<file path="src/rtl/yinteg_pkg.sv">
// yinteg_pkg: shared types, sizing helpers and part arithmetic
// for the Y-matrix read-modify-write engine.
package yinteg_pkg;

  localparam int IDX_W    = 16;
  localparam int PART_MAX = 64;

  typedef logic signed [PART_MAX-1:0] part_t;

  typedef enum logic [2:0] {
    IDLE,
    RD,
    CAP,
    FWD,
    WR
  } state_t;

  // Parts are held sign-extended so one record type fits any REAL_W.
  typedef struct packed {
    logic [IDX_W-1:0] row;
    logic [IDX_W-1:0] col;
    part_t            re;
    part_t            im;
    logic             last;
  } chgRec_t;

  function automatic int elemW(input int realW);
    return 2 * realW;
  endfunction

  function automatic int recW(input int realW);
    return 2 * IDX_W + 2 * realW + 1;
  endfunction

  // Operands are sign-extended w-bit values; result likewise.
  function automatic part_t sat_add(
    input part_t a,
    input part_t b,
    input logic  sat,
    input int    w
  );
    logic signed [PART_MAX:0] s;
    logic signed [PART_MAX:0] hi;
    logic signed [PART_MAX:0] lo;
    part_t t;
    s  = {a[PART_MAX-1], a} + {b[PART_MAX-1], b};
    hi = (65'sd1 <<< (w - 1)) - 65'sd1;
    lo = -(65'sd1 <<< (w - 1));
    if (sat && (s > hi)) begin
      t = hi[PART_MAX-1:0];
    end else if (sat && (s < lo)) begin
      t = lo[PART_MAX-1:0];
    end else begin
      t = part_t'(s[PART_MAX-1:0] << (PART_MAX - w)) >>> (PART_MAX - w);
    end
    return t;
  endfunction

endpackage

</file>
<file path="src/rtl/yinteg_chg_fifo.sv">
// yinteg_chg_fifo: synchronous FIFO of packed change records
// with wrap-bit pointers for full/empty detection.
module yinteg_chg_fifo #(
  parameter int W     = 8,
  parameter int DEPTH = 4
) (
  input  logic         clock,
  input  logic         reset,
  input  logic         pushEn,
  input  logic [W-1:0] pushData,
  input  logic         popEn,
  output logic [W-1:0] popData,
  output logic         full,
  output logic         empty
);

  localparam int PW = $clog2(DEPTH);

  logic [PW:0]  wrPtr;
  logic [PW:0]  rdPtr;
  logic [W-1:0] store [DEPTH];

  assign empty   = (wrPtr == rdPtr);
  assign full    = (wrPtr[PW] != rdPtr[PW]) &&
                   (wrPtr[PW-1:0] == rdPtr[PW-1:0]);
  assign popData = store[rdPtr[PW-1:0]];

  always_ff @(posedge clock or posedge reset) begin
    if (reset) begin
      wrPtr <= '0;
      rdPtr <= '0;
    end else begin
      if (pushEn && !full) wrPtr <= wrPtr + (PW+1)'(1);
      if (popEn && !empty) rdPtr <= rdPtr + (PW+1)'(1);
    end
  end

  always_ff @(posedge clock) begin
    if (pushEn && !full) store[wrPtr[PW-1:0]] <= pushData;
  end

endmodule

</file>
<file path="src/rtl/yinteg_rmw_engine.sv">
// yinteg_rmw_engine: buffers admittance change records and applies
// each as a complex add into one packed Y-memory row.
module yinteg_rmw_engine
  import yinteg_pkg::*;
#(
  parameter int N_ROWS     = 16,
  parameter int N_COLS     = 16,
  parameter int REAL_W     = 24,
  parameter int ADDR_W     = 8,
  parameter int FIFO_DEPTH = 4,
  parameter int SAT        = 1
) (
  input  logic                           clock,
  input  logic                           reset,
  input  logic                           chg_valid,
  output logic                           chg_ready,
  input  logic [15:0]                    chg_row,
  input  logic [15:0]                    chg_col,
  input  logic [REAL_W-1:0]              chg_real,
  input  logic [REAL_W-1:0]              chg_img,
  input  logic                           chg_last,
  output logic                           mem_rd_en,
  output logic [ADDR_W-1:0]              mem_rd_addr,
  input  logic [N_COLS*2*REAL_W-1:0]     mem_rd_data,
  output logic                           mem_wr_en,
  output logic [ADDR_W-1:0]              mem_wr_addr,
  output logic [N_COLS*2*REAL_W-1:0]     mem_wr_data,
  output logic                           upd_done,
  output logic                           batch_done,
  output logic                           err_range,
  output logic [2*REAL_W-1:0]            op_yval,
  output logic [15:0]                    upd_count
);

  localparam int   EW     = elemW(REAL_W);
  localparam int   ROW_W  = N_COLS * EW;
  localparam int   REC_W  = recW(REAL_W);
  localparam logic SAT_ON = (SAT != 0);

  state_t state;
  state_t nxt;
  chgRec_t cur;
  chgRec_t head;

  logic [REC_W-1:0] pushRec;
  logic [REC_W-1:0] headRec;
  logic full;
  logic empty;
  logic pop;
  logic oor;
  logic hit;
  logic holdVld;
  logic [IDX_W-1:0] holdRow;
  logic [ROW_W-1:0] rowReg;
  logic [ROW_W-1:0] baseRow;
  logic [ROW_W-1:0] newRow;
  logic [EW-1:0] oldEl;
  logic [EW-1:0] newEl;
  logic [EW-1:0] yval;
  logic [15:0] cnt;
  logic signed [REAL_W-1:0] oRe;
  logic signed [REAL_W-1:0] oIm;
  logic signed [REAL_W-1:0] sRe;
  logic signed [REAL_W-1:0] sIm;

  assign chg_ready = !reset && !full;
  assign pushRec   = {chg_row, chg_col, chg_real, chg_img, chg_last};

  yinteg_chg_fifo #(
    .W     (REC_W),
    .DEPTH (FIFO_DEPTH)
  ) uFifo (
    .clock    (clock),
    .reset    (reset),
    .pushEn   (chg_valid && chg_ready),
    .pushData (pushRec),
    .popEn    (pop),
    .popData  (headRec),
    .full     (full),
    .empty    (empty)
  );

  always_comb begin
    head.row  = headRec[REC_W-1 -: IDX_W];
    head.col  = headRec[REC_W-1-IDX_W -: IDX_W];
    head.re   = part_t'($signed(headRec[2*REAL_W -: REAL_W]));
    head.im   = part_t'($signed(headRec[REAL_W -: REAL_W]));
    head.last = headRec[0];
  end

  assign oor = (32'(head.row) >= 32'(N_ROWS)) ||
               (32'(head.col) >= 32'(N_COLS));
  assign hit = holdVld && (head.row == holdRow);

  always_ff @(posedge clock or posedge reset) begin
    if (reset) state <= IDLE;
    else       state <= nxt;
  end

  always_comb begin
    nxt        = state;
    pop        = 1'b0;
    err_range  = 1'b0;
    batch_done = 1'b0;
    mem_rd_en  = 1'b0;
    mem_wr_en  = 1'b0;
    upd_done   = 1'b0;
    unique case (state)
      IDLE: begin
        if (!empty) begin
          pop = 1'b1;
          if (oor) begin
            err_range  = 1'b1;
            batch_done = head.last;
          end else begin
            nxt = hit ? FWD : RD;
          end
        end
      end
      RD: begin
        mem_rd_en = 1'b1;
        nxt       = CAP;
      end
      CAP: nxt = WR;
      FWD: nxt = WR;
      WR: begin
        mem_wr_en  = 1'b1;
        upd_done   = 1'b1;
        batch_done = cur.last;
        nxt        = IDLE;
      end
      default: nxt = IDLE;
    endcase
  end

  // CAP merges into fresh read data; FWD merges into the held row.
  always_comb begin
    baseRow = (state == CAP) ? mem_rd_data : rowReg;
    oldEl   = baseRow[cur.col*EW +: EW];
    oRe     = oldEl[EW-1 -: REAL_W];
    oIm     = oldEl[REAL_W-1:0];
    sRe     = REAL_W'(sat_add(part_t'(oRe), cur.re, SAT_ON, REAL_W));
    sIm     = REAL_W'(sat_add(part_t'(oIm), cur.im, SAT_ON, REAL_W));
    newEl   = {sRe, sIm};
    newRow  = baseRow;
    newRow[cur.col*EW +: EW] = newEl;
  end

  always_ff @(posedge clock or posedge reset) begin
    if (reset) begin
      cur     <= '0;
      holdVld <= 1'b0;
      holdRow <= '0;
      rowReg  <= '0;
      yval    <= '0;
      cnt     <= '0;
    end else begin
      if (pop && !oor) cur <= head;
      if (pop && oor) holdVld <= 1'b0;
      if ((state == CAP) || (state == FWD)) rowReg <= newRow;
      if (state == WR) begin
        cnt     <= cnt + 16'd1;
        yval    <= rowReg[cur.col*EW +: EW];
        holdVld <= 1'b1;
        holdRow <= cur.row;
      end
    end
  end

  assign mem_rd_addr = cur.row[ADDR_W-1:0];
  assign mem_wr_addr = cur.row[ADDR_W-1:0];
  assign mem_wr_data = rowReg;
  assign op_yval     = yval;
  assign upd_count   = cnt;

endmodule

</file>
<file path="config.mk">
export PLATFORM = asap7
export DESIGN_NAME = yinteg_rmw_engine
export DESIGN_NICKNAME = d
export VERILOG_FILES = /design/src/rtl/yinteg_pkg.sv /design/src/rtl/yinteg_chg_fifo.sv /design/src/rtl/yinteg_rmw_engine.sv
export SDC_FILE = /design/constraint.sdc
export NUM_CORES = 2
export LEC_CHECK = 0
export BUFFER_PORTS_ARGS = -buffer_cell BUFx2_ASAP7_75t_R
export CORE_MARGIN = 1
export CORE_UTILIZATION = 28
export CORNER = BC
export CTS_CLUSTER_DIAMETER = 5
export CTS_CLUSTER_SIZE = 28
export DETAILED_ROUTE_END_ITERATION = 7
export PLACE_DENSITY_LB_ADDON = 0.3
export REMOVE_ABC_BUFFERS = 1
export SYNTH_ARGS = -nofsm -noshare
export SYNTH_HDL_FRONTEND = slang
export SYNTH_SLANG_ARGS = --single-unit
</file>
<file path="constraint.sdc">
# times in ps, capacitances in fF
create_clock -name clock -period 3010 [get_ports clock]
set_clock_uncertainty 5 [all_clocks]
set_input_delay 150.5 -clock clock [delete_from_list [all_inputs] [get_ports clock]]
set_output_delay 150.5 -clock clock [all_outputs]
set_load 2 [all_outputs]
</file>
<file path="asap7_excerpts/config.mk">
# Some lines of asap7/config.mk
# The design's config.mk overrides what is set with ?=.
export DONT_USE_CELLS          = *x1p*_ASAP7* *xp*_ASAP7*
export DONT_USE_CELLS          += SDF* ICG*
export PLACE_DENSITY ?= 0.60
export MIN_ROUTING_LAYER       ?= M2
export MIN_CLK_ROUTING_LAYER   ?= M4
export MAX_ROUTING_LAYER       ?= M7
</file>
<file path="asap7_excerpts/tech.lef">
# Some lines of asap7/lef/asap7_tech_1x_201209.lef
LAYER M1
  TYPE ROUTING ;
  DIRECTION VERTICAL ;
  PITCH 0.036 ;
  WIDTH 0.018 ;
END M1
LAYER M2
  TYPE ROUTING ;
  DIRECTION HORIZONTAL ;
  WIDTH 0.018 ;
  PITCH 0.045 0.036 ;
END M2
LAYER M3
  TYPE ROUTING ;
  DIRECTION VERTICAL ;
  PITCH 0.036 ;
  WIDTH 0.018 ;
END M3
LAYER M4
  TYPE ROUTING ;
  DIRECTION HORIZONTAL ;
  PITCH 0.048 ;
  WIDTH 0.024 ;
END M4
LAYER M5
  TYPE ROUTING ;
  DIRECTION VERTICAL ;
  PITCH 0.048 ;
  WIDTH 0.024 ;
END M5
LAYER M6
  TYPE ROUTING ;
  DIRECTION HORIZONTAL ;
  PITCH 0.064 ;
  WIDTH 0.032 ;
END M6
LAYER M7
  TYPE ROUTING ;
  DIRECTION VERTICAL ;
  PITCH 0.064 ;
  WIDTH 0.032 ;
  TYPE ROUTING ;
  DIRECTION VERTICAL ;
END M7
# Some lines of asap7/lef/asap7sc7p5t_28_R_1x_220121a.lef
SITE asap7sc7p5t
  CLASS CORE ;
  SIZE 0.054 BY 0.270 ;
END asap7sc7p5t
</file>
<file path="asap7_excerpts/setRC.tcl">
# Some lines of asap7/setRC.tcl
# Resistance in kohm and capacitance in fF, per um of wire. Final timing uses extracted values instead.
set_layer_rc -layer M2 -resistance 4.62311E-02 -capacitance 1.84542E-01
set_layer_rc -layer M3 -resistance 3.63251E-02 -capacitance 1.53955E-01
set_layer_rc -layer M4 -resistance 2.03083E-02 -capacitance 1.89434E-01
set_layer_rc -layer M5 -resistance 1.93005E-02 -capacitance 1.71593E-01
set_layer_rc -layer M6 -resistance 1.18619E-02 -capacitance 1.76146E-01
set_layer_rc -layer M7 -resistance 1.25311E-02 -capacitance 1.47030E-01
set_wire_rc -signal -resistance 3.23151E-02 -capacitance 1.73323E-01
set_wire_rc -clock -resistance 5.13971E-02 -capacitance 1.44549E-01
</file>
<file path="asap7_excerpts/cells.lib">
/* Excerpt of the cell library that the flow read, with its values unchanged. It holds, for a
   selection of cell families, the type with the most instances after synthesis. It also covers part
   of the worst setup path after synthesis. Delay tables are given for some arcs of that path. Where
   several tables fit an arc's edges, the slowest sets its delay; tables that set no delay on this
   path are left out. The other tables are samples, cut to their first index points. All files have
   the units and conditions of the first. Other cells, attributes and tables are omitted. */
/* asap7/lib/NLDM/asap7sc7p5t_AO_RVT_FF_nldm_211120.lib.gz */
library (asap7sc7p5t_AO_RVT_FF_nldm_211120) {
  delay_model : table_lookup;
  capacitive_load_unit (1,ff);
  leakage_power_unit : "1pW";
  time_unit : "1ps";
  voltage_unit : "1V";
  nom_temperature : 0;
  nom_voltage : 0.77;
  operating_conditions (PVT_0P77V_0C) {
    process : 1;
    temperature : 0;
    voltage : 0.77;
  }
  power_lut_template (power_template_7x7_x1) {
    variable_1 : input_transition_time;
    variable_2 : total_output_net_capacitance;
  }
  cell (AO21x1_ASAP7_75t_R) {
    area : 0.08748;
    leakage_power () {
      value : 82.0151;
    }
    pin (Y) {
      direction : output;
      function : "(A1 * A2) + (B)";
      max_capacitance : 46.08;
      internal_power () {
        related_pin : "B";
        when : "(!A1 * !A2)";
        rise_power (power_template_7x7_x1) {
          index_1 ("5, 10");
          index_2 ("0.72, 1.44");
          values ( \
            "0.124563, 0.130423", \
            "0.118582, 0.123404" \
          );
        }
      }
    }
    pin (A1) {
      direction : input;
      capacitance : 0.620008;
    }
    pin (A2) {
      direction : input;
      capacitance : 0.634173;
    }
    pin (B) {
      direction : input;
      capacitance : 0.634463;
    }
  }
}
/* asap7/lib/NLDM/asap7sc7p5t_INVBUF_RVT_FF_nldm_220122.lib.gz */
library (asap7sc7p5t_INVBUF_RVT_FF_nldm_211120) {
  lu_table_template (delay_template_7x7_x1) {
    variable_1 : input_net_transition;
    variable_2 : total_output_net_capacitance;
  }
  cell (BUFx2_ASAP7_75t_R) {
    area : 0.0729;
    leakage_power () {
      value : 86.9786;
    }
    pin (Y) {
      direction : output;
      function : "A";
      max_capacitance : 92.16;
    }
    pin (A) {
      direction : input;
      capacitance : 0.577042;
    }
  }
  cell (INVx1_ASAP7_75t_R) {
    area : 0.04374;
    leakage_power () {
      value : 32.6162;
    }
    pin (Y) {
      direction : output;
      function : "!A";
      max_capacitance : 46.08;
      timing () {
        related_pin : "A";
        timing_sense : negative_unate;
        timing_type : combinational;
        cell_rise (delay_template_7x7_x1) {
          index_1 ("5, 10, 20, 40, 80, 160, 320");
          index_2 ("0.72, 1.44, 2.88, 5.76, 11.52, 23.04, 46.08");
          values ( \
            "5.14806, 7.10554, 10.9386, 18.4988, 33.611, 63.8098, 124.057", \
            "6.61307, 8.77241, 12.5882, 20.1878, 35.2695, 65.3812, 125.717", \
            "8.68634, 11.5546, 16.0743, 23.6779, 38.7117, 68.7532, 129.057", \
            "11.5826, 15.3862, 21.4407, 30.6086, 45.8807, 76.0423, 136.01", \
            "15.5679, 20.7902, 28.861, 41.2033, 59.6935, 89.9615, 149.886", \
            "21.3729, 28.3053, 39.0587, 55.8996, 80.5968, 117.616, 178.899", \
            "30.1036, 39.2435, 53.6985, 75.924, 109.691, 159.007, 233.942" \
          );
        }
      }
    }
    pin (A) {
      direction : input;
      capacitance : 0.683716;
    }
  }
}
/* asap7/lib/NLDM/asap7sc7p5t_OA_RVT_FF_nldm_211120.lib.gz */
library (asap7sc7p5t_OA_RVT_FF_nldm_211120) {
  lu_table_template (delay_template_7x7_x1) {
    variable_1 : input_net_transition;
    variable_2 : total_output_net_capacitance;
  }
  cell (OA211x2_ASAP7_75t_R) {
    area : 0.11664;
    leakage_power () {
      value : 109.87;
    }
    pin (Y) {
      direction : output;
      function : "(A1 * B * C) + (A2 * B * C)";
      max_capacitance : 92.16;
    }
    pin (A1) {
      direction : input;
      capacitance : 0.541166;
    }
    pin (A2) {
      direction : input;
      capacitance : 0.570419;
    }
    pin (B) {
      direction : input;
      capacitance : 0.437017;
    }
    pin (C) {
      direction : input;
      capacitance : 0.447261;
    }
  }
  cell (OA21x2_ASAP7_75t_R) {
    area : 0.10206;
    pin (Y) {
      direction : output;
      function : "(A1 * B) + (A2 * B)";
      max_capacitance : 92.16;
      timing () {
        related_pin : "B";
        timing_sense : positive_unate;
        timing_type : combinational;
        when : "(A1 * !A2)";
        cell_rise (delay_template_7x7_x1) {
          index_1 ("5, 10, 20, 40, 80, 160, 320");
          index_2 ("1.44, 2.88, 5.76, 11.52, 23.04, 46.08, 92.16");
          values ( \
            "16.2206, 18.7715, 23.1502, 31.1067, 46.4611, 76.8978, 137.659", \
            "17.1387, 19.688, 24.067, 32.0298, 47.3849, 77.8255, 138.587", \
            "18.9316, 21.4773, 25.8598, 33.8223, 49.1643, 79.6105, 140.368", \
            "21.713, 24.3251, 28.7729, 36.8195, 52.1936, 82.6403, 143.418", \
            "25.7161, 28.3808, 32.8934, 40.9589, 56.4464, 86.9932, 147.727", \
            "31.0501, 33.8855, 38.5195, 46.6284, 62.1785, 92.6434, 153.608", \
            "37.5161, 40.666, 45.6937, 54.1401, 69.7116, 100.244, 161.192" \
          );
        }
      }
    }
    pin (A1) {
      direction : input;
      capacitance : 0.618357;
    }
    pin (A2) {
      direction : input;
      capacitance : 0.64849;
    }
    pin (B) {
      direction : input;
      capacitance : 0.636321;
    }
  }
}
</file>
# The excerpt's cells in the synthesized netlist
synth_cell_usage:
  columns: ["cell", "count", "total_area_um2"]
  rows:
  - ["AO21x1", 1442, 126.146]
  - ["INVx1", 1334, 58.349]
  - ["BUFx2", 1076, 78.440]
  - ["OA211x2", 956, 111.508]
  - ["OA21x2", 481, 49.091]
  - ["other types (49)", 6390, 998.715]
  - ["all cells", 11679, 1422.250]

# Slew, load and delay along the worst setup path after synthesis
# Ideal clock, no wire load.
synth_launch:
  path_type: "input to output"
  port_arrival_ps: 150.5
synth_arcs:
  columns: ["cell", "pins", "edge_in_out", "input_transition_ps", "load_fF", "arc_delay_ps", "t_out_ps"]
  rows:
  - ["INVx1", "A->Y", "fall->rise", 0.0, 754.57, 1972.3, 2122.8]
  - ["OA21x2", "B->Y", "rise->rise", 4456.8, 3.22, 217.8, 2340.6]
synth_path_end:
  arrival_time_ps: 2340.6
  t_required_ps: 2854.5
  setup_slack_ps: 513.9

==> results.json <==
{
  "powerDensity_mw_per_mm2": 1860,
  "clock_latency_ps": 113,
  "clkTransAtPathRegs_ps": 9,
  "end_kind": "register",
  "worstSetupPathType": "reg -> reg",
  "cts.sinks": 1263,
  "cts_setup_buffers": 0,
  "crit_top_cell": "NAND2x1",
  "cpPeakStageDelay_ps": 202,
  "avgSynthCellArea_um2": 0.122,
  "max_slew_margin_pct": -18.1,
  "post-dp-hpwl_mm": 77.9,
  "portBuffers": 1705,
  "drt_wl_total_mm": 103,
  "hold_depth": 1,
  "cts_tree": "done",
  "worstPathArrival_ps": 1441,
  "h-tree-depth": 5,
  "ir_drop_v": 0.000866,
  "synthFlopType": "DFFASRHQNx1",
  "ioPinCount": 1706,
  "tightest_slew_ps": 378,
  "p_leak_nw": 1160,
  "nNetsFinal": 14545,
  "synth.distinct_cells": 54,
  "grt_pass1_wl_mm": 125,
  "p_total_mw": 3.21,
  "start_kind": "register",
  "drtIter0Drc": 5303,
  "required_ps": 3088,
  "final_layout_size_suffix_gt1_share_pct": 33.5,
  "period_minus_slack_ps": 1363,
  "synth_cells": 11679,
  "status": "complete, but fails checks",
  "ant_nets": 0,
  "syn2layout_area_growth_pct": 21.0,
  "setup_viol": 0,
  "drc": 0,
  "cts-root-buf": "BUFx16f",
  "synth-async-reset-ratio_pct": 74.3,
  "vias": 158621,
  "yosysTopAreaCell": "DFFASRHQNx1",
  "cts_resized": 0,
  "reg2reg_slack_ps": 1647,
  "r2r_end": "mem_wr_data[592]$_DFFE_PP0P_",
  "die_h_um": 73.3,
  "place_inst": 14160,
  "clk_path_buf_depth": 4,
  "yosys_register_bits": 1263,
  "n_antenna_cell": 0,
  "yosysSeqAreaShare_pct": 31.7,
  "r2r-start": "state[1]$_DFFE_PP0P_",
  "gp_congestion": 0.748,
  "r2r_cells": 25,
  "core_area_mm2": 0.00506,
  "final_max_slew_viol_count": 73,
  "drtPass1Iterations": 8,
  "grt_max_degree": 125,
  "post-route-period-util_pct": 45.3,
  "die-area_mm2": 0.00537,
  "max_cap_violations": 0,
  "hold_class": "reg -> reg",
  "synth.cell_area_mm2": 0.00142,
  "cp_max_fo": 75,
  "start_util_pct": 28.1,
  "ctsHoldBuffers": 0,
  "cts_made_buffers": 303,
  "violations": "max-slew violations",
  "groute.usage.overall_pct": 21.7,
  "hold_start": "holdVld$_DFFE_PP0P_",
  "max_freq_mhz": 734,
  "rsz0062_at_grt": "false",
  "grt-ovfl-total": 0,
  "grt_pass1_vias": 117623,
  "rows": 263,
  "dieWidth_um": 73.3,
  "synth-warning-count": 1,
  "viasPerCell": 10.8,
  "synth_area_leaders": "DFFASRHQNx1, AO21x1, OA211x2, DFFHQNx1, BUFx2",
  "holdPathEnd": "holdVld$_DFFE_PP0P_",
  "finalNonFillerCells": 14723,
  "drt-wirelength-per-cell_um": 7.01,
  "synth_top_area_share_pct": 25.0,
  "cp_slowest_cell": "FAx1",
  "hold_viol_final": 0
}
[per-layer routing]
layer	global-route usage (%)	vias to the layer above	wire [µm]
M4	21.1	4458	24500
M7	0.0143	-	37
M3	34.6	21982	38500
M2	37.2	86115	26000
M1	-	45726	-
M6	0.321	50	380
M5	16.9	290	13700
[cell usage in the layout (no fill, tap or decap), types with 76 or more instances in the layout]
cell type    Yosys  routed
AND2x2         293     290
AND3x1         545     541
AND4x1         193     193
AO21x1        1442    1442
AO221x1        111     111
AO22x1         185     185
AO32x1         581     581
AOI21x1        154     154
BUFx2         1076    1745
BUFx24           0     277
BUFx3           50     137
DFFASRHQNx1    939     939
DFFHQNx1       324     324
INVx1         1334    1327
NAND2x1        727     721
NOR2x1         559     558
OA211x2        956     956
OA21x2         481     481
OAI21x1        121     121
OAI22x1         82      82
OR2x2           76      76
OR3x1          655     653
OR4x1          138     138
TIEHIx1          1     939
XNOR2x2         79      79
[final cells by class]
cell class	instances	area, µm²
Fill cell	24767	3340
Multi-Input combinational cell	7926	828
Tie cell	939	41.1
Sequential cell	1263	450
Timing Repair Buffer	1914	149
Clock inverter	103	16.9
Inverter	1338	59.0
Clock buffer	449	154
Tap cell	791	23.1
[how the worst max path moves through the flow]
stage | depth (start not counted) | endpoint | startpoint | slack [ps]
after floorplan | 27 | mem_wr_data[51]$_DFFE_PP0P_ | state[1]$_DFFE_PP0P_ | -2636
after global placement | 27 | mem_wr_data[628]$_DFFE_PP0P_ | state[2]$_DFFE_PP0P_ | 1791
after detailed placement | 27 | mem_wr_data[628]$_DFFE_PP0P_ | state[2]$_DFFE_PP0P_ | 1777
after CTS | 27 | mem_wr_data[628]$_DFFE_PP0P_ | state[2]$_DFFE_PP0P_ | 1766
after global routing | 23 | mem_wr_data[524]$_DFFE_PP0P_ | state[1]$_DFFE_PP0P_ | 1691
final | 25 | mem_wr_data[592]$_DFFE_PP0P_ | state[1]$_DFFE_PP0P_ | 1647
[cell families (layout without fill, tap and decap cells)]
kind of cell / Yosys count / in the layout / synth area share, %
fa+ha+maj: 39 / 39 / 0.401
buf+inv: 2489 / 3804 / 10.2
flops: 1263 / 1263 / 31.7
other cells: 1 / 939 / 0.00308
xor+xnor: 96 / 96 / 1.08
compound gates: 4489 / 4489 / 35.6
simple gates: 3302 / 3302 / 21.0
[flip-flops by register name (all words and copies together), names as in the netlist, 8 cells and up]
name         flops
mem_wr_data    768
holdRow         16
op_yval         48
uFifo.store    324
upd_count       16
cur             73
mem_rd_addr      8
[power by group]
group,leakage (nW),internal (mW),total (mW),switching [mW]
clock,168,1.55,2.05,0.500
combinational,846,0.249,0.492,0.242
sequential,147,0.599,0.667,0.0674
total,1160,2.39,3.21,0.810
[through the flow]
stage | setup TNS (ps) | setup slack, ps | instance area [µm²] | hold slack (ps) | util (%)
floorplan | -1973600 | -2636 | 1380 | 31.5 | -
CTS | 0 | 1766 | 1720 | 18.5 | 34.0
detailed placement | 0 | 1777 | 1550 | 32.9 | 30.6
global route | 0 | 1691 | 1720 | 33.7 | 34.0
global placement | 0 | 1791 | 1550 | 32.6 | 30.6
finish | 0 | 1647 | 1720 | 33.2 | 34.0
[synth_stat cells (154+ instances only)]
cell type	instances
NAND2x1	727
OA21x2	481
AND4x1	193
INVx1	1334
AND3x1	545
NOR2x1	559
OR3x1	655
AND2x2	293
DFFASRHQNx1	939
AO22x1	185
BUFx2	1076
OA211x2	956
AOI21x1	154
AO32x1	581
AO21x1	1442
DFFHQNx1	324
[worst max-delay path: cells and delay by family, from the launching register on]
family | cells | cell delay, ps
and+or+nand+nor | 11 | 393
AOI/OAI and AO/OA | 9 | 298
adders and majority gates | 1 | 202
buffers and inverters | 4 | 174
DFF | 1 | 93
Power figures use the tool's default switching activity.
